This run uses the IHP SG13G2 PDK with a modified .lib file. The gates' delay, capacitance and power values were changed, so the results differ from those of the original IHP SG13G2. The other PDK files (.lef, .gds, wire RC) are unchanged.

$ cat src/rtl/id_stage_pkg.sv
// Shared decode definitions for the instruction-decode stage: alu operation codes,
// MIPS opcode/funct constants and the decoded control bundle.
package id_stage_pkg;

   typedef enum logic [4:0] {
      ALUOP_SLL = 5'd0,
      ALUOP_SRL = 5'd1,
      ALUOP_SRA = 5'd2,
      ALUOP_ADD = 5'd3,
      ALUOP_SUB = 5'd4,
      ALUOP_AND = 5'd5,
      ALUOP_OR  = 5'd6,
      ALUOP_XOR = 5'd7,
      ALUOP_NOR = 5'd8,
      ALUOP_SLT = 5'd9,
      ALUOP_LUI = 5'd10,
      ALUOP_BEQ = 5'd11,
      ALUOP_BNE = 5'd12,
      ALUOP_MUL = 5'd13,
      ALUOP_DIV = 5'd14
   } aluop_e;

   localparam logic [5:0] OPC_RTYPE    = 6'h00;
   localparam logic [5:0] OPC_BEQ      = 6'h04;
   localparam logic [5:0] OPC_BNE      = 6'h05;
   localparam logic [5:0] OPC_ADDI     = 6'h08;
   localparam logic [5:0] OPC_ADDIU    = 6'h09;
   localparam logic [5:0] OPC_SLTI     = 6'h0A;
   localparam logic [5:0] OPC_ANDI     = 6'h0C;
   localparam logic [5:0] OPC_ORI      = 6'h0D;
   localparam logic [5:0] OPC_XORI     = 6'h0E;
   localparam logic [5:0] OPC_LUI      = 6'h0F;
   localparam logic [5:0] OPC_SPECIAL2 = 6'h1C;
   localparam logic [5:0] OPC_LW       = 6'h23;
   localparam logic [5:0] OPC_SW       = 6'h2B;

   localparam logic [5:0] FUNCT_SLL  = 6'h00;
   localparam logic [5:0] FUNCT_SRL  = 6'h02;
   localparam logic [5:0] FUNCT_SRA  = 6'h03;
   localparam logic [5:0] FUNCT_DIV  = 6'h1A;
   localparam logic [5:0] FUNCT_ADD  = 6'h20;
   localparam logic [5:0] FUNCT_ADDU = 6'h21;
   localparam logic [5:0] FUNCT_SUB  = 6'h22;
   localparam logic [5:0] FUNCT_SUBU = 6'h23;
   localparam logic [5:0] FUNCT_AND  = 6'h24;
   localparam logic [5:0] FUNCT_OR   = 6'h25;
   localparam logic [5:0] FUNCT_XOR  = 6'h26;
   localparam logic [5:0] FUNCT_NOR  = 6'h27;
   localparam logic [5:0] FUNCT_SLT  = 6'h2A;
   localparam logic [5:0] FUNCT_MUL  = 6'h02;

   typedef struct packed {
      aluop_e     aluop;
      logic [4:0] shamt;
      logic [4:0] s_idx;
      logic [4:0] t_idx;
      logic [4:0] dst_idx;
      logic       use_imm;
      logic       reg_write;
      logic       mem_read;
      logic       mem_write;
      logic       branch;
      logic       illegal;
   } dec_ctrl_t;

endpackage

$ cat src/rtl/id_stage_instr_decode.sv
// Purely combinational 32-bit MIPS instruction decoder producing the alu control bundle.
// ACE_MULDIV_EN enables the MUL (special2) and DIV (R-type) encodings; otherwise they decode illegal.
module instr_decode
   import id_stage_pkg::*;
#(
   parameter int unsigned N = 32
) (
   input  logic [31:0]  i_instr,
   output dec_ctrl_t    o_ctrl,
   output logic [N-1:0] o_imm
);

`ifdef ACE_MULDIV_EN
   localparam bit MULDIV_EN = 1'b1;
`else
   localparam bit MULDIV_EN = 1'b0;
`endif

   logic [5:0]   w_opc;
   logic [5:0]   w_funct;
   logic [4:0]   w_rs;
   logic [4:0]   w_rt;
   logic [4:0]   w_rd;
   logic [N-1:0] w_sext;
   logic [N-1:0] w_zext;

   assign w_opc   = i_instr[31:26];
   assign w_rs    = i_instr[25:21];
   assign w_rt    = i_instr[20:16];
   assign w_rd    = i_instr[15:11];
   assign w_funct = i_instr[5:0];
   assign w_sext  = {{(N-16){i_instr[15]}}, i_instr[15:0]};
   assign w_zext  = {{(N-16){1'b0}}, i_instr[15:0]};

   always_comb begin
      o_ctrl         = '0;
      o_ctrl.aluop   = ALUOP_SLL;
      o_ctrl.s_idx   = w_rs;
      o_ctrl.t_idx   = w_rt;
      o_ctrl.dst_idx = (w_opc == OPC_RTYPE || w_opc == OPC_SPECIAL2) ? w_rd : w_rt;
      o_imm          = w_sext;

      case (w_opc)
         OPC_RTYPE: begin
            o_ctrl.reg_write = 1'b1;
            case (w_funct)
               FUNCT_SLL: begin
                  o_ctrl.aluop = ALUOP_SLL;
                  o_ctrl.shamt = i_instr[10:6];
                  o_ctrl.s_idx = w_rt;
               end
               FUNCT_SRL: begin
                  o_ctrl.aluop = ALUOP_SRL;
                  o_ctrl.shamt = i_instr[10:6];
                  o_ctrl.s_idx = w_rt;
               end
               FUNCT_SRA: begin
                  o_ctrl.aluop = ALUOP_SRA;
                  o_ctrl.shamt = i_instr[10:6];
                  o_ctrl.s_idx = w_rt;
               end
               FUNCT_ADD, FUNCT_ADDU: o_ctrl.aluop = ALUOP_ADD;
               FUNCT_SUB, FUNCT_SUBU: o_ctrl.aluop = ALUOP_SUB;
               FUNCT_AND:             o_ctrl.aluop = ALUOP_AND;
               FUNCT_OR:              o_ctrl.aluop = ALUOP_OR;
               FUNCT_XOR:             o_ctrl.aluop = ALUOP_XOR;
               FUNCT_NOR:             o_ctrl.aluop = ALUOP_NOR;
               FUNCT_SLT:             o_ctrl.aluop = ALUOP_SLT;
               FUNCT_DIV: begin
                  if (MULDIV_EN) o_ctrl.aluop   = ALUOP_DIV;
                  else           o_ctrl.illegal = 1'b1;
               end
               default:               o_ctrl.illegal = 1'b1;
            endcase
         end
         OPC_SPECIAL2: begin
            o_ctrl.reg_write = 1'b1;
            if (MULDIV_EN && w_funct == FUNCT_MUL) o_ctrl.aluop   = ALUOP_MUL;
            else                                   o_ctrl.illegal = 1'b1;
         end
         OPC_ADDI, OPC_ADDIU: begin
            o_ctrl.aluop     = ALUOP_ADD;
            o_ctrl.use_imm   = 1'b1;
            o_ctrl.reg_write = 1'b1;
         end
         OPC_SLTI: begin
            o_ctrl.aluop     = ALUOP_SLT;
            o_ctrl.use_imm   = 1'b1;
            o_ctrl.reg_write = 1'b1;
         end
         OPC_ANDI: begin
            o_ctrl.aluop     = ALUOP_AND;
            o_ctrl.use_imm   = 1'b1;
            o_ctrl.reg_write = 1'b1;
            o_imm            = w_zext;
         end
         OPC_ORI: begin
            o_ctrl.aluop     = ALUOP_OR;
            o_ctrl.use_imm   = 1'b1;
            o_ctrl.reg_write = 1'b1;
            o_imm            = w_zext;
         end
         OPC_XORI: begin
            o_ctrl.aluop     = ALUOP_XOR;
            o_ctrl.use_imm   = 1'b1;
            o_ctrl.reg_write = 1'b1;
            o_imm            = w_zext;
         end
         // alu performs the <<16 itself; the raw immediate is passed through
         OPC_LUI: begin
            o_ctrl.aluop     = ALUOP_LUI;
            o_ctrl.use_imm   = 1'b1;
            o_ctrl.reg_write = 1'b1;
            o_imm            = w_zext;
         end
         OPC_LW: begin
            o_ctrl.aluop     = ALUOP_ADD;
            o_ctrl.use_imm   = 1'b1;
            o_ctrl.reg_write = 1'b1;
            o_ctrl.mem_read  = 1'b1;
         end
         OPC_SW: begin
            o_ctrl.aluop     = ALUOP_ADD;
            o_ctrl.use_imm   = 1'b1;
            o_ctrl.mem_write = 1'b1;
         end
         OPC_BEQ: begin
            o_ctrl.aluop  = ALUOP_BEQ;
            o_ctrl.branch = 1'b1;
         end
         OPC_BNE: begin
            o_ctrl.aluop  = ALUOP_BNE;
            o_ctrl.branch = 1'b1;
         end
         default: o_ctrl.illegal = 1'b1;
      endcase

      if (o_ctrl.illegal) begin
         o_ctrl.aluop     = ALUOP_SLL;
         o_ctrl.shamt     = '0;
         o_ctrl.use_imm   = 1'b0;
         o_ctrl.reg_write = 1'b0;
         o_ctrl.mem_read  = 1'b0;
         o_ctrl.mem_write = 1'b0;
         o_ctrl.branch    = 1'b0;
      end
      if (o_ctrl.dst_idx == 5'd0) o_ctrl.reg_write = 1'b0;
   end

endmodule

$ cat src/rtl/id_stage.sv
// Registered valid/ready decode stage with flush; decoding itself lives in instr_decode.
// ACE_MULDIV_EN (consumed by instr_decode) adds the MUL/DIV encodings.
module id_stage
   import id_stage_pkg::*;
#(
   parameter int unsigned N = 32
) (
   input  logic         clk,
   input  logic         rst_n,
   input  logic         flush,
   input  logic         in_valid,
   output logic         in_ready,
   input  logic [31:0]  in_instr,
   input  logic [N-1:0] in_pc,
   output logic         out_valid,
   input  logic         out_ready,
   output logic [4:0]   out_aluop,
   output logic [4:0]   out_shamt,
   output logic [4:0]   out_s_idx,
   output logic [4:0]   out_t_idx,
   output logic [4:0]   out_dst_idx,
   output logic [N-1:0] out_imm,
   output logic         out_use_imm,
   output logic         out_reg_write,
   output logic         out_mem_read,
   output logic         out_mem_write,
   output logic         out_branch,
   output logic         out_illegal,
   output logic [N-1:0] out_pc
);

   dec_ctrl_t    w_ctrl;
   logic [N-1:0] w_imm;
   logic         w_accept;

   dec_ctrl_t    r_ctrl;
   logic [N-1:0] r_imm;
   logic [N-1:0] r_pc;
   logic         r_valid;

   instr_decode #(.N(N)) u_decode (
      .i_instr (in_instr),
      .o_ctrl  (w_ctrl),
      .o_imm   (w_imm)
   );

   assign in_ready = rst_n & ~flush & (~r_valid | out_ready);
   assign w_accept = in_valid & in_ready;

   // flush wins over everything; a held bundle only leaves when consumed or replaced
   always_ff @(posedge clk) begin
      if (!rst_n) begin
         r_valid <= 1'b0;
         r_ctrl  <= '0;
         r_imm   <= '0;
         r_pc    <= '0;
      end else if (flush) begin
         r_valid <= 1'b0;
      end else if (w_accept) begin
         r_valid <= 1'b1;
         r_ctrl  <= w_ctrl;
         r_imm   <= w_imm;
         r_pc    <= in_pc;
      end else if (out_ready) begin
         r_valid <= 1'b0;
      end
   end

   assign out_valid     = r_valid;
   assign out_aluop     = r_ctrl.aluop;
   assign out_shamt     = r_ctrl.shamt;
   assign out_s_idx     = r_ctrl.s_idx;
   assign out_t_idx     = r_ctrl.t_idx;
   assign out_dst_idx   = r_ctrl.dst_idx;
   assign out_imm       = r_imm;
   assign out_use_imm   = r_ctrl.use_imm;
   assign out_reg_write = r_ctrl.reg_write;
   assign out_mem_read  = r_ctrl.mem_read;
   assign out_mem_write = r_ctrl.mem_write;
   assign out_branch    = r_ctrl.branch;
   assign out_illegal   = r_ctrl.illegal;
   assign out_pc        = r_pc;

endmodule

$ cat config.mk
export PLATFORM = ihp-sg13g2
export DESIGN_NAME = id_stage
export DESIGN_NICKNAME = d
export VERILOG_FILES = /design/src/rtl/id_stage_pkg.sv /design/src/rtl/id_stage_instr_decode.sv /design/src/rtl/id_stage.sv
export SDC_FILE = /design/constraint.sdc
export NUM_CORES = 1
export LEC_CHECK = 0
export BUFFER_PORTS_ARGS = -buffer_cell sg13g2_buf_1
export CORE_MARGIN = 20
export CORE_UTILIZATION = 49
export DETAILED_ROUTE_END_ITERATION = 12
export LIB_FILES = /design/modified/sg13g2_stdcell_typ_1p20V_25C.lib
export PLACE_DENSITY = 0.82
export SLEW_MARGIN = 5
export SYNTH_ARGS = -nofsm -noshare
export SYNTH_HDL_FRONTEND = slang
export SYNTH_HIERARCHICAL = 1
export SYNTH_SLANG_ARGS = --single-unit
$ cat constraint.sdc
create_clock -name clk -period 1.1 [get_ports clk]
set_input_delay 0.22 -clock clk [delete_from_list [all_inputs] [get_ports clk]]
set_output_delay 0.22 -clock clk [all_outputs]
set_load 0.01 [all_outputs]
$ cat ihp-sg13g2_excerpts/config.mk
# Excerpt of ihp-sg13g2/config.mk
# A value set with ?= is a default, which the design's own settings replace.
export DONT_USE_CELLS += \
sg13g2_lgcp_1 \
sg13g2_sighold \
sg13g2_slgcp_1 \
sg13g2_dfrbp_2
export MIN_ROUTING_LAYER    ?= Metal2
export MAX_ROUTING_LAYER    ?= Metal5
$ cat ihp-sg13g2_excerpts/tech.lef
# Excerpt of ihp-sg13g2/lef/sg13g2_tech.lef
LAYER Metal1
  TYPE ROUTING ;
  DIRECTION HORIZONTAL ;
  PITCH 0.42 ;
  WIDTH 0.16 ;
END Metal1
LAYER Metal2
  TYPE ROUTING ;
  DIRECTION VERTICAL ;
  PITCH 0.48 ;
  WIDTH 0.20 ;
END Metal2
LAYER Metal3
  TYPE ROUTING ;
  DIRECTION HORIZONTAL ;
  PITCH 0.42 ;
  WIDTH 0.20 ;
END Metal3
LAYER Metal4
  TYPE ROUTING ;
  DIRECTION VERTICAL ;
  PITCH 0.48 ;
  WIDTH 0.20 ;
END Metal4
LAYER Metal5
  TYPE ROUTING ;
  DIRECTION HORIZONTAL ;
  PITCH 0.42 ;
  WIDTH 0.20 ;
END Metal5
# Excerpt of ihp-sg13g2/lef/sg13g2_stdcell.lef
SITE CoreSite
  CLASS CORE ;
  SIZE 0.48 BY 3.78 ;
END CoreSite
$ cat ihp-sg13g2_excerpts/setRC.tcl
# Excerpt of ihp-sg13g2/setRC.tcl
# Resistance in kohm and capacitance in pF, per um of wire. Final timing uses extracted values instead.
set_layer_rc -layer Metal2 -resistance 2.53519E-03 -capacitance 1.69121E-04
set_layer_rc -layer Metal3 -resistance 1.54329E-03 -capacitance 1.82832E-04
set_layer_rc -layer Metal4 -resistance 6.31424E-04 -capacitance 1.66454E-04
set_layer_rc -layer Metal5 -resistance 6.84051E-04 -capacitance 8.57431E-05
set_wire_rc -signal -resistance 2.07259E-03 -capacitance 1.73072E-04
set_wire_rc -clock -resistance 2.48603E-03 -capacitance 1.44812E-04
$ cat ihp-sg13g2_excerpts/modified/cells.lib
/* Modified .lib (not the original IHP SG13G2 values) */
/* An excerpt, not the whole library; the values are the modified ones that the flow read. It holds,
   for a selection of cell families, the type with the most instances after synthesis of the first
   run. Some cells of the worst setup path after layout of the first run are included. Some of that
   path's arcs have their delay table, with only the index points near the path's slews and loads.
   Of an arc's conditions, only those that set its delay on the path are kept. Further tables are
   examples, with their first few index points only. Everything else is left out. */
/* /design/modified/sg13g2_stdcell_typ_1p20V_25C.lib (modified) */
library (sg13g2_stdcell_typ_1p20V_25C) {
  delay_model : table_lookup;
  capacitive_load_unit (1,pf);
  leakage_power_unit : "1pW";
  time_unit : "1ns";
  voltage_unit : "1V";
  nom_voltage : 1.2;
  power_lut_template (POWER_7x7ds1) {
    variable_1 : input_transition_time;
    variable_2 : total_output_net_capacitance;
  }
  lu_table_template (TIMING_DELAY_7x7ds1) {
    variable_1 : input_net_transition;
    variable_2 : total_output_net_capacitance;
  }
  power_lut_template (passive_POWER_7x1ds1) {
    variable_1 : input_transition_time;
  }
  cell (sg13g2_a21oi_1) {
    area : 9.072;
    cell_leakage_power : 49.2251;
    pin (Y) {
      direction : "output";
      function : "!((A1*A2)+B1)";
    }
    pin (A1) {
      direction : "input";
      capacitance : 0.00322489;
      rise_capacitance : 0.00319493;
      fall_capacitance : 0.00325485;
    }
    pin (A2) {
      direction : "input";
      capacitance : 0.00326295;
      rise_capacitance : 0.00331253;
      fall_capacitance : 0.00321338;
    }
    pin (B1) {
      direction : "input";
      capacitance : 0.00307977;
      rise_capacitance : 0.00315522;
      fall_capacitance : 0.00300434;
    }
  }
  cell (sg13g2_a22oi_1) {
    area : 10.8486;
    pin (Y) {
      direction : "output";
      function : "!((A1*A2)+(B1*B2))";
      timing () {
        related_pin : "B1";
        timing_sense : negative_unate;
        timing_type : combinational;
        when : "(A1 * !A2)";
        cell_fall (TIMING_DELAY_7x7ds1) {
          index_1 ("0.0186, 0.0966, 0.174, 0.3294");
          index_2 ("0.001, 0.0234");
          values ( \
            "0.037325, 0.125897", \
            "0.0618202, 0.161286", \
            "0.0767121, 0.191288", \
            "0.0968553, 0.24045" \
          );
        }
      }
    }
    pin (A1) {
      direction : "input";
      capacitance : 0.00332086;
      rise_capacitance : 0.00329621;
      fall_capacitance : 0.00334552;
    }
    pin (A2) {
      direction : "input";
      capacitance : 0.00331239;
      rise_capacitance : 0.00336735;
      fall_capacitance : 0.00325743;
    }
    pin (B1) {
      direction : "input";
      capacitance : 0.00325052;
      rise_capacitance : 0.0033973;
      fall_capacitance : 0.00310375;
    }
    pin (B2) {
      direction : "input";
      capacitance : 0.00322647;
      rise_capacitance : 0.00329431;
      fall_capacitance : 0.00315864;
    }
  }
  cell (sg13g2_and2_1) {
    area : 9.072;
    cell_leakage_power : 103.208;
    pin (X) {
      direction : "output";
      function : "(A*B)";
      timing () {
        related_pin : "A";
        timing_sense : positive_unate;
        timing_type : combinational;
        cell_rise (TIMING_DELAY_7x7ds1) {
          index_1 ("0.0186, 0.0966");
          index_2 ("0.001, 0.0234");
          values ( \
            "0.0470712, 0.0959082", \
            "0.0699259, 0.119454" \
          );
        }
      }
      internal_power () {
        related_pin : "B";
        rise_power (POWER_7x7ds1) {
          index_1 ("0.0186, 0.0966, 0.174");
          index_2 ("0.001, 0.0234, 0.039");
          values ( \
            "0.00826413, 0.00868977, 0.00869226", \
            "0.0080034, 0.00838443, 0.00848631", \
            "0.00795591, 0.00827352, 0.00831029" \
          );
        }
      }
    }
    pin (A) {
      direction : "input";
      capacitance : 0.00269511;
      rise_capacitance : 0.00269703;
      fall_capacitance : 0.00269318;
    }
    pin (B) {
      direction : "input";
      capacitance : 0.00268829;
      rise_capacitance : 0.00274487;
      fall_capacitance : 0.0026317;
    }
  }
  cell (sg13g2_buf_1) {
    area : 7.2576;
    cell_leakage_power : 38.6109;
    pin (X) {
      direction : "output";
      function : "A";
      timing () {
        related_pin : "A";
        timing_sense : positive_unate;
        timing_type : combinational;
        cell_rise (TIMING_DELAY_7x7ds1) {
          index_1 ("0.0186, 0.0966, 0.174");
          index_2 ("0.001, 0.0234, 0.039");
          values ( \
            "0.0506949, 0.117621, 0.162069", \
            "0.0846338, 0.152213, 0.196733", \
            "0.105864, 0.174195, 0.21863" \
          );
        }
      }
    }
    pin (A) {
      direction : "input";
      capacitance : 0.00215022;
      rise_capacitance : 0.00217809;
      fall_capacitance : 0.00212235;
    }
  }
  cell (sg13g2_dfrbpq_1) {
    area : 48.9888;
    cell_leakage_power : 183.786;
    pin (Q) {
      direction : "output";
      function : "IQ";
      timing () {
        related_pin : "CLK";
        timing_sense : non_unate;
        timing_type : rising_edge;
        cell_rise (TIMING_DELAY_7x7ds1) {
          index_1 ("0.0186, 0.0966, 0.174");
          index_2 ("0.001, 0.0234");
          values ( \
            "0.10004, 0.141796", \
            "0.124085, 0.166209", \
            "0.140513, 0.18256" \
          );
        }
      }
    }
    pin (CLK) {
      direction : "input";
      capacitance : 0.0034898;
      rise_capacitance : 0.00374138;
      fall_capacitance : 0.00319628;
      internal_power () {
        rise_power (passive_POWER_7x1ds1) {
          index_1 ("0.0186, 0.0966, 0.174");
          values ( \
            "0.0125934, 0.012153, 0.0121831" \
          );
        }
      }
    }
    pin (D) {
      direction : "input";
      capacitance : 0.00178872;
      rise_capacitance : 0.00177601;
      fall_capacitance : 0.00180145;
    }
    pin (RESET_B) {
      direction : "input";
      capacitance : 0.00640919;
      rise_capacitance : 0.0064217;
      fall_capacitance : 0.00639876;
    }
    ff (IQ,IQN) {
      clear : "RESET_B'";
      clocked_on : "CLK";
      next_state : "D";
    }
  }
  cell (sg13g2_inv_1) {
    area : 5.4432;
    cell_leakage_power : 33.3917;
    pin (Y) {
      direction : "output";
      function : "!(A)";
      timing () {
        related_pin : "A";
        timing_sense : negative_unate;
        timing_type : combinational;
        cell_rise (TIMING_DELAY_7x7ds1) {
          index_1 ("0.0186, 0.0966, 0.174");
          index_2 ("0.001, 0.0234");
          values ( \
            "0.0123388, 0.0509381", \
            "0.0239, 0.0764274", \
            "0.0296756, 0.096618" \
          );
        }
      }
    }
    pin (A) {
      direction : "input";
      capacitance : 0.00309685;
      rise_capacitance : 0.00315274;
      fall_capacitance : 0.00304097;
    }
  }
  cell (sg13g2_mux2_1) {
    area : 18.144;
    cell_leakage_power : 135.486;
    pin (X) {
      direction : "output";
      function : "(!S*A0)+(S*A1)";
      timing () {
        related_pin : "A1";
        timing_sense : positive_unate;
        timing_type : combinational;
        cell_rise (TIMING_DELAY_7x7ds1) {
          index_1 ("0.0186, 0.0966, 0.174");
          index_2 ("0.001, 0.0234");
          values ( \
            "0.0540034, 0.107443", \
            "0.0780224, 0.132656", \
            "0.0941269, 0.150605" \
          );
        }
      }
      internal_power () {
        related_pin : "S";
        rise_power (POWER_7x7ds1) {
          index_1 ("0.0186, 0.0966");
          index_2 ("0.001, 0.0234, 0.039");
          values ( \
            "0.0106198, 0.0110651, 0.0110973", \
            "0.010513, 0.0109357, 0.011004" \
          );
        }
      }
    }
    pin (A0) {
      direction : "input";
      capacitance : 0.00305861;
      rise_capacitance : 0.00310531;
      fall_capacitance : 0.00301189;
    }
    pin (A1) {
      direction : "input";
      capacitance : 0.00317307;
      rise_capacitance : 0.00321959;
      fall_capacitance : 0.00312655;
    }
    pin (S) {
      direction : "input";
      capacitance : 0.00555534;
      rise_capacitance : 0.00560625;
      fall_capacitance : 0.00550443;
    }
  }
  cell (sg13g2_nand2b_1) {
    area : 9.072;
    cell_leakage_power : 45.0163;
    pin (Y) {
      direction : "output";
      function : "!(!A_N*B)";
      timing () {
        related_pin : "A_N";
        timing_sense : positive_unate;
        timing_type : combinational;
        cell_rise (TIMING_DELAY_7x7ds1) {
          index_1 ("0.0186, 0.0966, 0.174");
          index_2 ("0.001, 0.0234");
          values ( \
            "0.0531317, 0.119914", \
            "0.0871499, 0.154515", \
            "0.108605, 0.176585" \
          );
        }
      }
    }
    pin (A_N) {
      direction : "input";
      capacitance : 0.0022646;
      rise_capacitance : 0.00229482;
      fall_capacitance : 0.00223438;
    }
    pin (B) {
      direction : "input";
      capacitance : 0.00305562;
      rise_capacitance : 0.00317515;
      fall_capacitance : 0.00293611;
    }
  }
  cell (sg13g2_nor4_1) {
    area : 10.8864;
    cell_leakage_power : 51.8761;
    pin (Y) {
      direction : "output";
      function : "!(A+B+C+D)";
      timing () {
        related_pin : "A";
        timing_sense : negative_unate;
        timing_type : combinational;
        cell_rise (TIMING_DELAY_7x7ds1) {
          index_1 ("0.0186, 0.0966, 0.174");
          index_2 ("0.001, 0.0234, 0.039");
          values ( \
            "0.107759, 0.35582, 0.526352", \
            "0.13128, 0.380066, 0.55103", \
            "0.146951, 0.398023, 0.569326" \
          );
        }
      }
    }
    pin (A) {
      direction : "input";
      capacitance : 0.00331529;
      rise_capacitance : 0.00327716;
      fall_capacitance : 0.00335341;
    }
    pin (B) {
      direction : "input";
      capacitance : 0.00333333;
      rise_capacitance : 0.0033232;
      fall_capacitance : 0.00334345;
    }
    pin (C) {
      direction : "input";
      capacitance : 0.00329929;
      rise_capacitance : 0.00331465;
      fall_capacitance : 0.00328391;
    }
    pin (D) {
      direction : "input";
      capacitance : 0.00314417;
      rise_capacitance : 0.00324615;
      fall_capacitance : 0.00304221;
    }
  }
  cell (sg13g2_o21ai_1) {
    area : 9.072;
    cell_leakage_power : 45.5904;
    pin (Y) {
      direction : "output";
      function : "!((A1+A2)*B1)";
      timing () {
        related_pin : "A2";
        timing_sense : negative_unate;
        timing_type : combinational;
        cell_rise (TIMING_DELAY_7x7ds1) {
          index_1 ("0.0186, 0.0966");
          index_2 ("0.001, 0.0234");
          values ( \
            "0.0584838, 0.216364", \
            "0.0878974, 0.251992" \
          );
        }
      }
    }
    pin (A1) {
      direction : "input";
      capacitance : 0.00421444;
      rise_capacitance : 0.00433023;
      fall_capacitance : 0.00409865;
    }
    pin (A2) {
      direction : "input";
      capacitance : 0.00417575;
      rise_capacitance : 0.00440942;
      fall_capacitance : 0.00394207;
    }
    pin (B1) {
      direction : "input";
      capacitance : 0.00401204;
      rise_capacitance : 0.00412453;
      fall_capacitance : 0.00389955;
    }
  }
  cell (sg13g2_or2_1) {
    area : 9.072;
    cell_leakage_power : 68.937;
    pin (X) {
      direction : "output";
      function : "(A+B)";
      timing () {
        related_pin : "A";
        timing_sense : positive_unate;
        timing_type : combinational;
        cell_rise (TIMING_DELAY_7x7ds1) {
          index_1 ("0.0186, 0.0966, 0.174");
          index_2 ("0.001, 0.0234");
          values ( \
            "0.0586214, 0.127235", \
            "0.0972716, 0.166429", \
            "0.122197, 0.192259" \
          );
        }
      }
    }
    pin (A) {
      direction : "input";
      capacitance : 0.00229594;
      rise_capacitance : 0.00228715;
      fall_capacitance : 0.00230472;
    }
    pin (B) {
      direction : "input";
      capacitance : 0.00213632;
      rise_capacitance : 0.00218453;
      fall_capacitance : 0.0020881;
    }
  }
  cell (sg13g2_tiehi) {
    area : 7.2576;
    cell_leakage_power : 26.1297;
    pin (L_HI) {
      direction : "output";
      function : "1";
    }
  }
  cell (sg13g2_xnor2_1) {
    area : 14.5152;
    cell_leakage_power : 97.3835;
    pin (Y) {
      direction : "output";
      function : "!(A^B)";
      timing () {
        related_pin : "A";
        timing_sense : non_unate;
        timing_type : combinational;
        cell_rise (TIMING_DELAY_7x7ds1) {
          index_1 ("0.0186, 0.0966");
          index_2 ("0.001, 0.0234, 0.039");
          values ( \
            "0.0435169, 0.149132, 0.221078", \
            "0.0655502, 0.174866, 0.247103" \
          );
        }
      }
    }
    pin (A) {
      direction : "input";
      capacitance : 0.0053407;
      rise_capacitance : 0.00537223;
      fall_capacitance : 0.00530917;
    }
    pin (B) {
      direction : "input";
      capacitance : 0.00483389;
      rise_capacitance : 0.00485413;
      fall_capacitance : 0.00481366;
    }
  }
}
# results with the modified .lib
# [Word-level counts from Yosys, hierarchy flattened]
# Cells that the tools add are included.
[classes] eq_ne=23 n_mux=18 n_bitwise=7 reduce_logical=17
[op_table] op="case mux 4 bit (9 select lines)" count=2
[op_table] op="equality test 6 bit (second input constant)" count=11
[op_table] op="equality test 6 x 4 -> 1 bit (second input constant)" count=7
[op_table] op="two-way mux 32 bit" count=1
[op_table] op="two-way mux 10 bit" count=2
[op_table] op="equality test 6 x 2 -> 1 bit (second input constant)" count=2
[op_table] op="equality test 6 x 3 -> 1 bit (second input constant)" count=2
[op_table] op="logical NOT 6 bit" count=2
[op_table] op="OR reduction 12 bit" count=1
[op_table] op="OR reduction 11 bit" count=1
[op_table] op="two-way mux 5 bit" count=2
[op_table] op="OR reduction 10 bit" count=1
[op_table] op="two-way mux 1 bit" count=9
[op_table] op="two-way mux 9 bit" count=1
[op_table] op="OR reduction 9 bit" count=1
[op_table] op="OR reduction 2 bit" count=4
[op_table] op="OR reduction 4 bit" count=2
[op_table] op="equality test 6 x 5 -> 1 bit (second input constant)" count=1
[op_table] op="logical NOT 5 bit" count=1
[op_table] op="bitwise AND 1 bit" count=3
[op_table] op="inverter 1 bit" count=3
[op_table] op="OR reduction 3 bit" count=1
[op_table] op="case mux 1 bit (2 select lines)" count=1
[op_table] op="AND reduction 2 bit" count=1
[op_table] op="3 further kinds" count=3
[totals] reg_bits=96 inputBits=69 out_inout_bits=97 word_cells=79

# [Logic depth before layout (Yosys ltp)]
# Gate-level depths: netlist of the first run.
[logic_depth] ltp_word=6 mapped_depth=8

# [Hierarchy]
# The synthesis of the first run kept the hierarchy.
[modules_own_cells] mod="id_stage" n_inst=1 cells_each=315 area_each_um2=7843.7 seq_area_each_um2=4702.9
[modules_own_cells] mod="instr_decode" n_inst=1 cells_each=157 area_each_um2=1511.2 seq_area_each_um2=0.0

# [Least setup slack after synthesis of the first run]
# OpenSTA, ideal clock, no wires.
[synth_timing] path_kind="input port to flip-flop" startpoint="input port in_instr[28]" endpoint="register r_ctrl, in the netlist out_s_idx[0]" arrival_time_ns=1.024 required_time_ns=1.024 path_slack_ns=0.000 cell_stages=7 path_buffers=1 path_cell_list="or2_1 -> or2_1 -> nor4_2 -> and4_1 -> buf_8 -> mux2_1 -> mux2_1"
[synth_lines] item="start: declaration" line_no="id_stage.sv:13" source="input logic [31:0] in_instr,"
[synth_lines] item="end signal: assignment" line_no="id_stage.sv:61" source="r_ctrl <= w_ctrl;"
[synth_lines] item="end: declaration" line_no="id_stage.sv:36" source="dec_ctrl_t r_ctrl;"

# [The excerpt's cells in the synthesized netlist of the first run]
[synth_cell_usage] cell_type="mux2_1" count=106 total_area_um2=1923.3
[synth_cell_usage] cell_type="and2_1" count=103 total_area_um2=934.4
[synth_cell_usage] cell_type="dfrbpq_1" count=96 total_area_um2=4702.9
[synth_cell_usage] cell_type="buf_1" count=51 total_area_um2=370.1
[synth_cell_usage] cell_type="o21ai_1" count=12 total_area_um2=108.9
[synth_cell_usage] cell_type="nand2b_1" count=10 total_area_um2=90.7
[synth_cell_usage] cell_type="a21oi_1" count=9 total_area_um2=81.6
[synth_cell_usage] cell_type="inv_1" count=8 total_area_um2=43.5
[synth_cell_usage] cell_type="nor4_1" count=6 total_area_um2=65.3
[synth_cell_usage] cell_type="a22oi_1" count=4 total_area_um2=43.4
[synth_cell_usage] cell_type="or2_1" count=4 total_area_um2=36.3
[synth_cell_usage] cell_type="xnor2_1" count=1 total_area_um2=14.5
[synth_cell_usage] cell_type="tiehi" count=1 total_area_um2=7.3
[synth_cell_usage] cell_type="other types (20)" count=61 total_area_um2=932.6
[synth_cell_usage] cell_type="total" count=472 total_area_um2=9354.9

# [Slew, load and delay along the final worst setup path of the first run]
# With extracted wires. A load is pins plus wire; the timer also models wire resistance, so a delay can differ from the table's value at that load.
[layout_launch] path_kind="input port to flip-flop" port_arrival_ns=0.2200
[layout_path_arcs] cell_type="buf_1" arc="A -> X" edges="rise -> rise" input_wire_delay_ns=0.0000 input_transition_ns=0.0001 load_cap_pF=0.0072 arc_delay_ns=0.0611
[layout_path_arcs] cell_type="buf_1" arc="A -> X" edges="rise -> rise" input_wire_delay_ns=0.0001 input_transition_ns=0.0382 load_cap_pF=0.0348 arc_delay_ns=0.1587
[layout_path_arcs] cell_type="buf_1" arc="A -> X" edges="rise -> rise" input_wire_delay_ns=0.0003 input_transition_ns=0.1502 load_cap_pF=0.0219 arc_delay_ns=0.1628
[layout_path_arcs] cell_type="nand2b_1" arc="A_N -> Y" edges="rise -> rise" input_wire_delay_ns=0.0001 input_transition_ns=0.0994 load_cap_pF=0.0082 arc_delay_ns=0.1094
[layout_path_arcs] cell_type="a22oi_1" arc="B1 -> Y" edges="rise -> fall" input_wire_delay_ns=0.0000 input_transition_ns=0.0517 load_cap_pF=0.0053 arc_delay_ns=0.0655
[layout_path_arcs] cell_type="o21ai_1" arc="A2 -> Y" edges="fall -> rise" input_wire_delay_ns=0.0000 input_transition_ns=0.0748 load_cap_pF=0.0079 arc_delay_ns=0.1294
[layout_path_arcs] cell_type="a22oi_1" arc="B1 -> Y" edges="rise -> fall" input_wire_delay_ns=0.0001 input_transition_ns=0.1167 load_cap_pF=0.0112 arc_delay_ns=0.1124
[layout_path_arcs] cell_type="nor4_1" arc="A -> Y" edges="fall -> rise" input_wire_delay_ns=0.0002 input_transition_ns=0.1045 load_cap_pF=0.0039 arc_delay_ns=0.1654
[layout_path_arcs] cell_type="mux2_1" arc="A1 -> X" edges="rise -> rise" input_wire_delay_ns=0.0000 input_transition_ns=0.1189 load_cap_pF=0.0023 arc_delay_ns=0.0858
[layout_path_end] arrival_time_ns=1.2714 required_time_ns=1.3573 path_slack_ns=0.0859

# results with the modified .lib
==> flow_metrics.env, run 1 <==
export IMPL_status="finished with violations"
export IMPL_violations="fanout limit"
export IMPL_gp_congestion=0.5520
export IMPL_synth_cell_types=33
export IMPL_placed_area_mm2=0.01114
export IMPL_clock_path_buffers=2
export IMPL_clk_latency_ns=0.33
export IMPL_dp_cells=743
export IMPL_grt_max_degree=17
export IMPL_wl_per_cell_um=25.58
export IMPL_hold_buffers=0
export IMPL_clock_sinks=96
export IMPL_cts_tree="done"
export IMPL_cp_end_kind="flop"
export IMPL_hold_path_end="out_pc[8]"
export IMPL_drv_cap=0
export IMPL_finalHoldViolCount=0
export IMPL_drive_above_1_share_pct=5.921
export IMPL_cts_setup_buffers=0
export IMPL_syn_area_per_cell_um2=19.82
export IMPL_setup_viol=0
export IMPL_design_core_area_mm2=0.01823
export IMPL_worstMarginPinSlew_ns=0.2099
export IMPL_fmax_mhz=986.1
export IMPL_antenna_left=0
export IMPL_syn_to_final_growth_pct=23.29
export IMPL_required_ns=1.36
export IMPL_rr_worst_depth=6
export IMPL_cp_arrival_ns=1.27
export IMPL_cts_root_buf="buf_4"
export IMPL_dieWidth_um=178.2
export IMPL_maxSlewViolCount=0
export IMPL_antenna_found_initial=0
export IMPL_htree_levels=4
export IMPL_grt_use_total_pct=8.333
export IMPL_finish_instance_area_mm2=0.01153
export IMPL_io_pins=166
export IMPL_cellPowerDensity_mw_per_mm2=731.8
export IMPL_ctsResizeCount=0
export IMPL_first_pass_iters=4
export IMPL_ys_warn_count=4
export IMPL_rrSetupSlack_ns=0.24
export IMPL_r2r_start="out_valid"
export IMPL_rows=35
export IMPL_slew_limit_headroom_pct=91.63
export IMPL_worstSetupStartpointType="input pin"
export IMPL_leakage_uw=0.2158
export IMPL_drt_iter0_drc=167
export IMPL_syn_area_mm2=0.009355
export IMPL_grt_pass1_vias=4184
export IMPL_drt_wl_total_um=19440
export IMPL_drc=0
export IMPL_period_minus_slack_ns=1.014
export IMPL_startpoint="in_instr[28]"
export IMPL_n_antenna_cell=0
export IMPL_fin_cells=760
export IMPL_grt_setup_unrepaired="no"
export IMPL_grt_overflow_total=0
export IMPL_seq_area_frac_synth_pct=50.27
export IMPL_via_per_inst=5.133
export IMPL_hp_start="in_pc[8]"
export IMPL_numCtsBuffers=17
export IMPL_fp_dieH_um=178.2
export IMPL_min_path_type="input pin to flop"
export IMPL_worstPathMaxFanout=7
export IMPL_ys_ff_latch=96
export IMPL_dieArea_mm2=0.03175
export IMPL_layout_nets=831
export IMPL_min_path_cells=2
export IMPL_port_buffers=165
export IMPL_vias=3901
export IMPL_finalClockSkew_ns=0.003362
export IMPL_cts_clk_slew_worst_paths_ns=0.04
export IMPL_start_util_pct=51.33
export IMPL_tap_cells=0
export IMPL_grt_pass1_wl_um=29810
export IMPL_drv_fanout=1
export IMPL_path_class="input pin to flop"
export IMPL_period_share_pct=92.19
export IMPL_r2r_end="out_pc[21]"
export IMPL_ir_drop_uv=9233
export IMPL_hpwlAfterDp_um=16230
export IMPL_synthCells=472
## logic make-up (layout without fill, tap and decap cells)
kind of cell / after synthesis / count (layout) / synth area share [%]
compound gates: 26 / 26 / 2.636
xor+xnor: 1 / 1 / 0.1552
buf+inv: 77 / 270 / 9.795
flops: 96 / 96 / 50.27
mux: 106 / 106 / 20.56
other cells: 2 / 97 / 0.1552
simple gates: 164 / 164 / 16.43
## report_power, final
part / internal, µW / switching [µW]
Combinational: 365 / 379
Sequential: 5610 / 48.9
Clock: 1110 / 933
Total: 7080 / 1360
## sequential cells by signal (all words and copies together), names as in the netlist
register / flops
out_t_idx: 5
out_pc: 32
out_dst_idx: 5
out_mem_write: 1
out_reg_write: 1
out_imm: 32
out_shamt: 5
out_valid: 1
out_branch: 1
out_mem_read: 1
out_use_imm: 1
out_aluop: 5
out_s_idx: 5
out_illegal: 1
## placed cells by master (no fill, tap or decap), types with 2 or more instances in the layout
master,instances
inv_1,8
or2_1,4
nand4_1,2
nand3_1,5
or4_1,2
a22oi_1,4
buf_2,13
nor2_1,6
and2_1,103
o21ai_1,12
buf_4,4
nand2b_1,10
nand2_1,6
nor3_1,4
nor4_1,6
a21oi_1,9
buf_8,25
or3_1,3
dfrbpq_1,96
mux2_1,106
buf_1,220
nor2b_1,6
nand3b_1,2
tiehi,96
## critical path, stage by stage
cell	delay, ns
buf_1	0.06
buf_1	0.16
buf_1	0.16
nand2b_1	0.11
a22oi_1	0.07
o21ai_1	0.13
a22oi_1	0.11
nor4_1	0.17
mux2_1	0.09
## layer usage
metal / global-route usage (%) / wire length [µm] / vias up
Metal1: - / - / 2108
Metal5: 0 / 0 / -
Metal2: 20.89 / 10240 / 1725
Metal4: 0 / 324 / 0
Metal3: 13.30 / 8882 / 68
## final cells by class
class	count	area [µm²]
tie cells	97	704.0
fillers	911	6692
clock buffers	17	391.9
multi-input cells	297	3721
inverters	8	43.55
flip-flops and latches	96	4703
repair buffers	245	1970
## worst max path at each step
stage | to | slack [ns] | depth (start not counted)
final | out_reg_write | 0.09 | 9
after global routing | out_reg_write | 0.01 | 9
after CTS | out_reg_write | 0.12 | 9
after detailed placement | out_reg_write | -0.22 | 9
after global placement | out_shamt[1] | -0.14 | 8
after floorplan | out_s_idx[0] | 0.0003 | 7
## cells in the mapped netlist (all sizes together)
cell type  instances  area, µm²
mux2             106       1923
and2             103      934.4
dfrbpq            96       4703
buf               69      872.7
o21ai             12      108.9
nand2b            10      90.72
a21oi              9      81.65
inv                8      43.55
nand2              7      54.43
nor2b              7      67.13
nor4               7      87.09
nor2               6      43.55
nand3              5      45.36
a22oi              4      43.39
nor3               4      36.29
or2                4      36.29
or3                3      38.10
nand3b             2      25.40
nand4              2      21.77
or4                2      29.03
a21o               1      12.70
and3               1      12.70
and4               1      14.52
tiehi              1      7.258
tielo              1      7.258
xnor2              1      14.52
## metrics by stage
step	utilization [%]	worst slack (ns)	TNS [ns]	hold WS (ns)	total power, µW
2_1_floorplan	-	0.0002833	0	0.2549	6216
3_3_place_gp	61.13	-0.1386	-1.853	0.2451	6429
3_5_place_dp	61.13	-0.2192	-2.876	0.2454	6459
4_1_cts	63.29	0.1244	0	0.01979	8490
5_1_grt	63.29	0.01413	0	0.003618	8691
6_report	63.29	0.08593	0	0.03282	8441
Power figures use the tool's default switching activity.
==> run 2, diff against run 1 <==
--- a/config.mk
+++ b/config.mk
@@ -11,6 +11,7 @@
 export DETAILED_ROUTE_END_ITERATION = 12
 export LIB_FILES = /design/modified/sg13g2_stdcell_typ_1p20V_25C.lib
 export PLACE_DENSITY = 0.82
+export RECOVER_POWER = 50
 export SLEW_MARGIN = 5
 export SYNTH_ARGS = -nofsm -noshare
 export SYNTH_HDL_FRONTEND = slang
# results with the modified .lib
==> run 2 against run 1 <==
Net effect: the run still ends with fanout limit unresolved; first-iteration DRC count is 1.2% higher; clock skew hardly changed; via count is 0.38% higher; design area is 0.17% lower; worst hold slack better by 0.0017 ns; global-route usage stayed put; critical path type is now flop to flop; register-to-register slack worse by 0.16 ns; count of clock-buffer cells in the layout stayed put; largest cell class unchanged; critical endpoint is now out_pc[21]; combinational power is 0.5% lower.
==> flow_metrics.env, run 2 (synthesized netlist as in run 1, its figures left out) <==
export IMPL_cts_setup_buffers=0
export IMPL_slew_limit_headroom_pct=91.21
export IMPL_drt_iter0_drc=169
export IMPL_fmax_mhz=980.5
export IMPL_cp_slowest_cell="buf_1"
export IMPL_period_share_pct=92.71
export IMPL_tap_cells=0
export IMPL_path_cells="nand2b_1 -> and3_1 -> buf_1 -> buf_2 -> buf_8 -> mux2_1"
export IMPL_drt_wl_total_um=19440
export IMPL_cts_tree="done"
export IMPL_clock_path_buffers=2
export IMPL_path_delay_family="buffers and inverters"
export IMPL_grt_setup_unrepaired="no"
export IMPL_worstMarginPinSlew_ns=0.2204
export IMPL_finish_instance_area_mm2=0.01151
export IMPL_antenna_found_initial=0
export IMPL_finalClockSkew_ns=0.003224
export IMPL_htree_levels=4
export IMPL_ir_drop_uv=9213
export IMPL_fin_cells=760
export IMPL_period_minus_slack_ns=1.020
export IMPL_rows=35
export IMPL_path_class="flop to flop"
export IMPL_dieArea_mm2=0.03175
export IMPL_io_pins=166
export IMPL_worstSetupStartpointType="flop"
export IMPL_hold_buffers=0
export IMPL_gp_congestion=0.5520
export IMPL_hp_start="in_pc[8]"
export IMPL_dp_cells=743
export IMPL_clk_latency_ns=0.33
export IMPL_wl_per_cell_um=25.58
export IMPL_layout_nets=831
export IMPL_vias=3916
export IMPL_via_per_inst=5.153
export IMPL_hold_path_end="out_pc[8]"
export IMPL_cellPowerDensity_mw_per_mm2=732.4
export IMPL_first_pass_iters=4
export IMPL_r2r_end="out_pc[21]"
export IMPL_final_common_cell="buf_1"
export IMPL_leakage_uw=0.2159
export IMPL_rrSetupSlack_ns=0.08
export IMPL_cp_arrival_ns=1.28
export IMPL_numCtsBuffers=17
export IMPL_design_core_area_mm2=0.01823
export IMPL_start_util_pct=51.33
export IMPL_antenna_left=0
export IMPL_port_buffers=165
export IMPL_grt_max_degree=17
export IMPL_syn_to_final_growth_pct=23.08
export IMPL_r2r_start="out_valid"
export IMPL_finalHoldViolCount=0
export IMPL_drv_cap=0
export IMPL_n_antenna_cell=0
export IMPL_drc=0
export IMPL_min_path_type="input pin to flop"
export IMPL_setup_viol=0
export IMPL_maxSlewViolCount=0
export IMPL_placed_area_mm2=0.01114
export IMPL_status="finished with violations"
export IMPL_clock_sinks=96
export IMPL_cp_num_buf_inv=3
export IMPL_dieWidth_um=178.2
export IMPL_grt_overflow_total=0
export IMPL_min_path_cells=2
export IMPL_hpwlAfterDp_um=16230
export IMPL_cts_clk_slew_worst_paths_ns=0.04
export IMPL_drv_fanout=1
export IMPL_fp_dieH_um=178.2
export IMPL_required_ns=1.36
export IMPL_rr_worst_depth=6
export IMPL_grt_pass1_wl_um=29810
export IMPL_cts_root_buf="buf_4"
export IMPL_cp_end_kind="flop"
export IMPL_grt_pass1_vias=4184
export IMPL_worstPathMaxFanout=8
export IMPL_violations="fanout limit"
export IMPL_final_cell_mix="buf_1 (223), mux2_1 (106), and2_1 (103)"
export IMPL_slowest_delay_ns=0.22
export IMPL_drive_above_1_share_pct=5.526
export IMPL_ctsResizeCount=0
export IMPL_grt_use_total_pct=8.333
[run 2: cell count changes in the layout (fill, tap and decap cells not counted)]
cell   change
buf_2      -2
buf_8      -1
buf_1      +3
[run 2: where the power goes]
group	total, µW	switching [µW]	internal [µW]
logic	740	379	361
clock network	2040	929	1110
registers	5660	48.9	5610
[run 2: worst max path at each step]
stage	startpoint	end	slack [ns]	cells after the start
after detailed placement	in_instr[28]	out_reg_write	-0.22	9
after CTS	in_instr[28]	out_reg_write	0.12	9
after global placement	in_instr[28]	out_shamt[1]	-0.14	8
after floorplan	in_instr[28]	out_s_idx[0]	0.0003	7
final	out_valid	out_pc[21]	0.08	6
after global routing	out_valid	out_pc[21]	0.01	6
[run 2: area by class of cell]
type,count,area (µm²)
clock buffer,17,391.9
fill,915,6711
inverter,8,43.55
multi-input combinational,297,3721
sequential,96,4703
tie,97,704.0
timing repair buffer,245,1950
[run 2: worst register-to-register path, stage delays in order, from the launching register on]
cell and delay, ns:
dfrbpq_1 0.12, nand2b_1 0.06, and3_1 0.12, buf_1 0.22, buf_2 0.19, buf_8 0.11, mux2_1 0.13
[run 2: metal layers]
layer | up-vias | global-route usage [%] | wire length, µm
Metal5 | - | 0 | 0
Metal1 | 2108 | - | -
Metal3 | 72 | 13.30 | 8890
Metal2 | 1736 | 20.89 | 10220
Metal4 | 0 | 0 | 336
[run 2: through the flow]
| step | hold slack, ns | total power (µW) | TNS, ns | utilization, % | setup WS (ns) |
|---|---|---|---|---|---|
| after floorplan | 0.2549 | 6216 | 0 | - | 0.0002833 |
| after global placement | 0.2451 | 6429 | -1.853 | 61.13 | -0.1386 |
| after detailed placement | 0.2454 | 6459 | -2.876 | 61.13 | -0.2192 |
| after CTS | 0.01979 | 8490 | 0 | 63.29 | 0.1244 |
| after global routing | 0.003622 | 8688 | 0 | 63.18 | 0.01061 |
| final | 0.03449 | 8433 | 0 | 63.18 | 0.08016 |
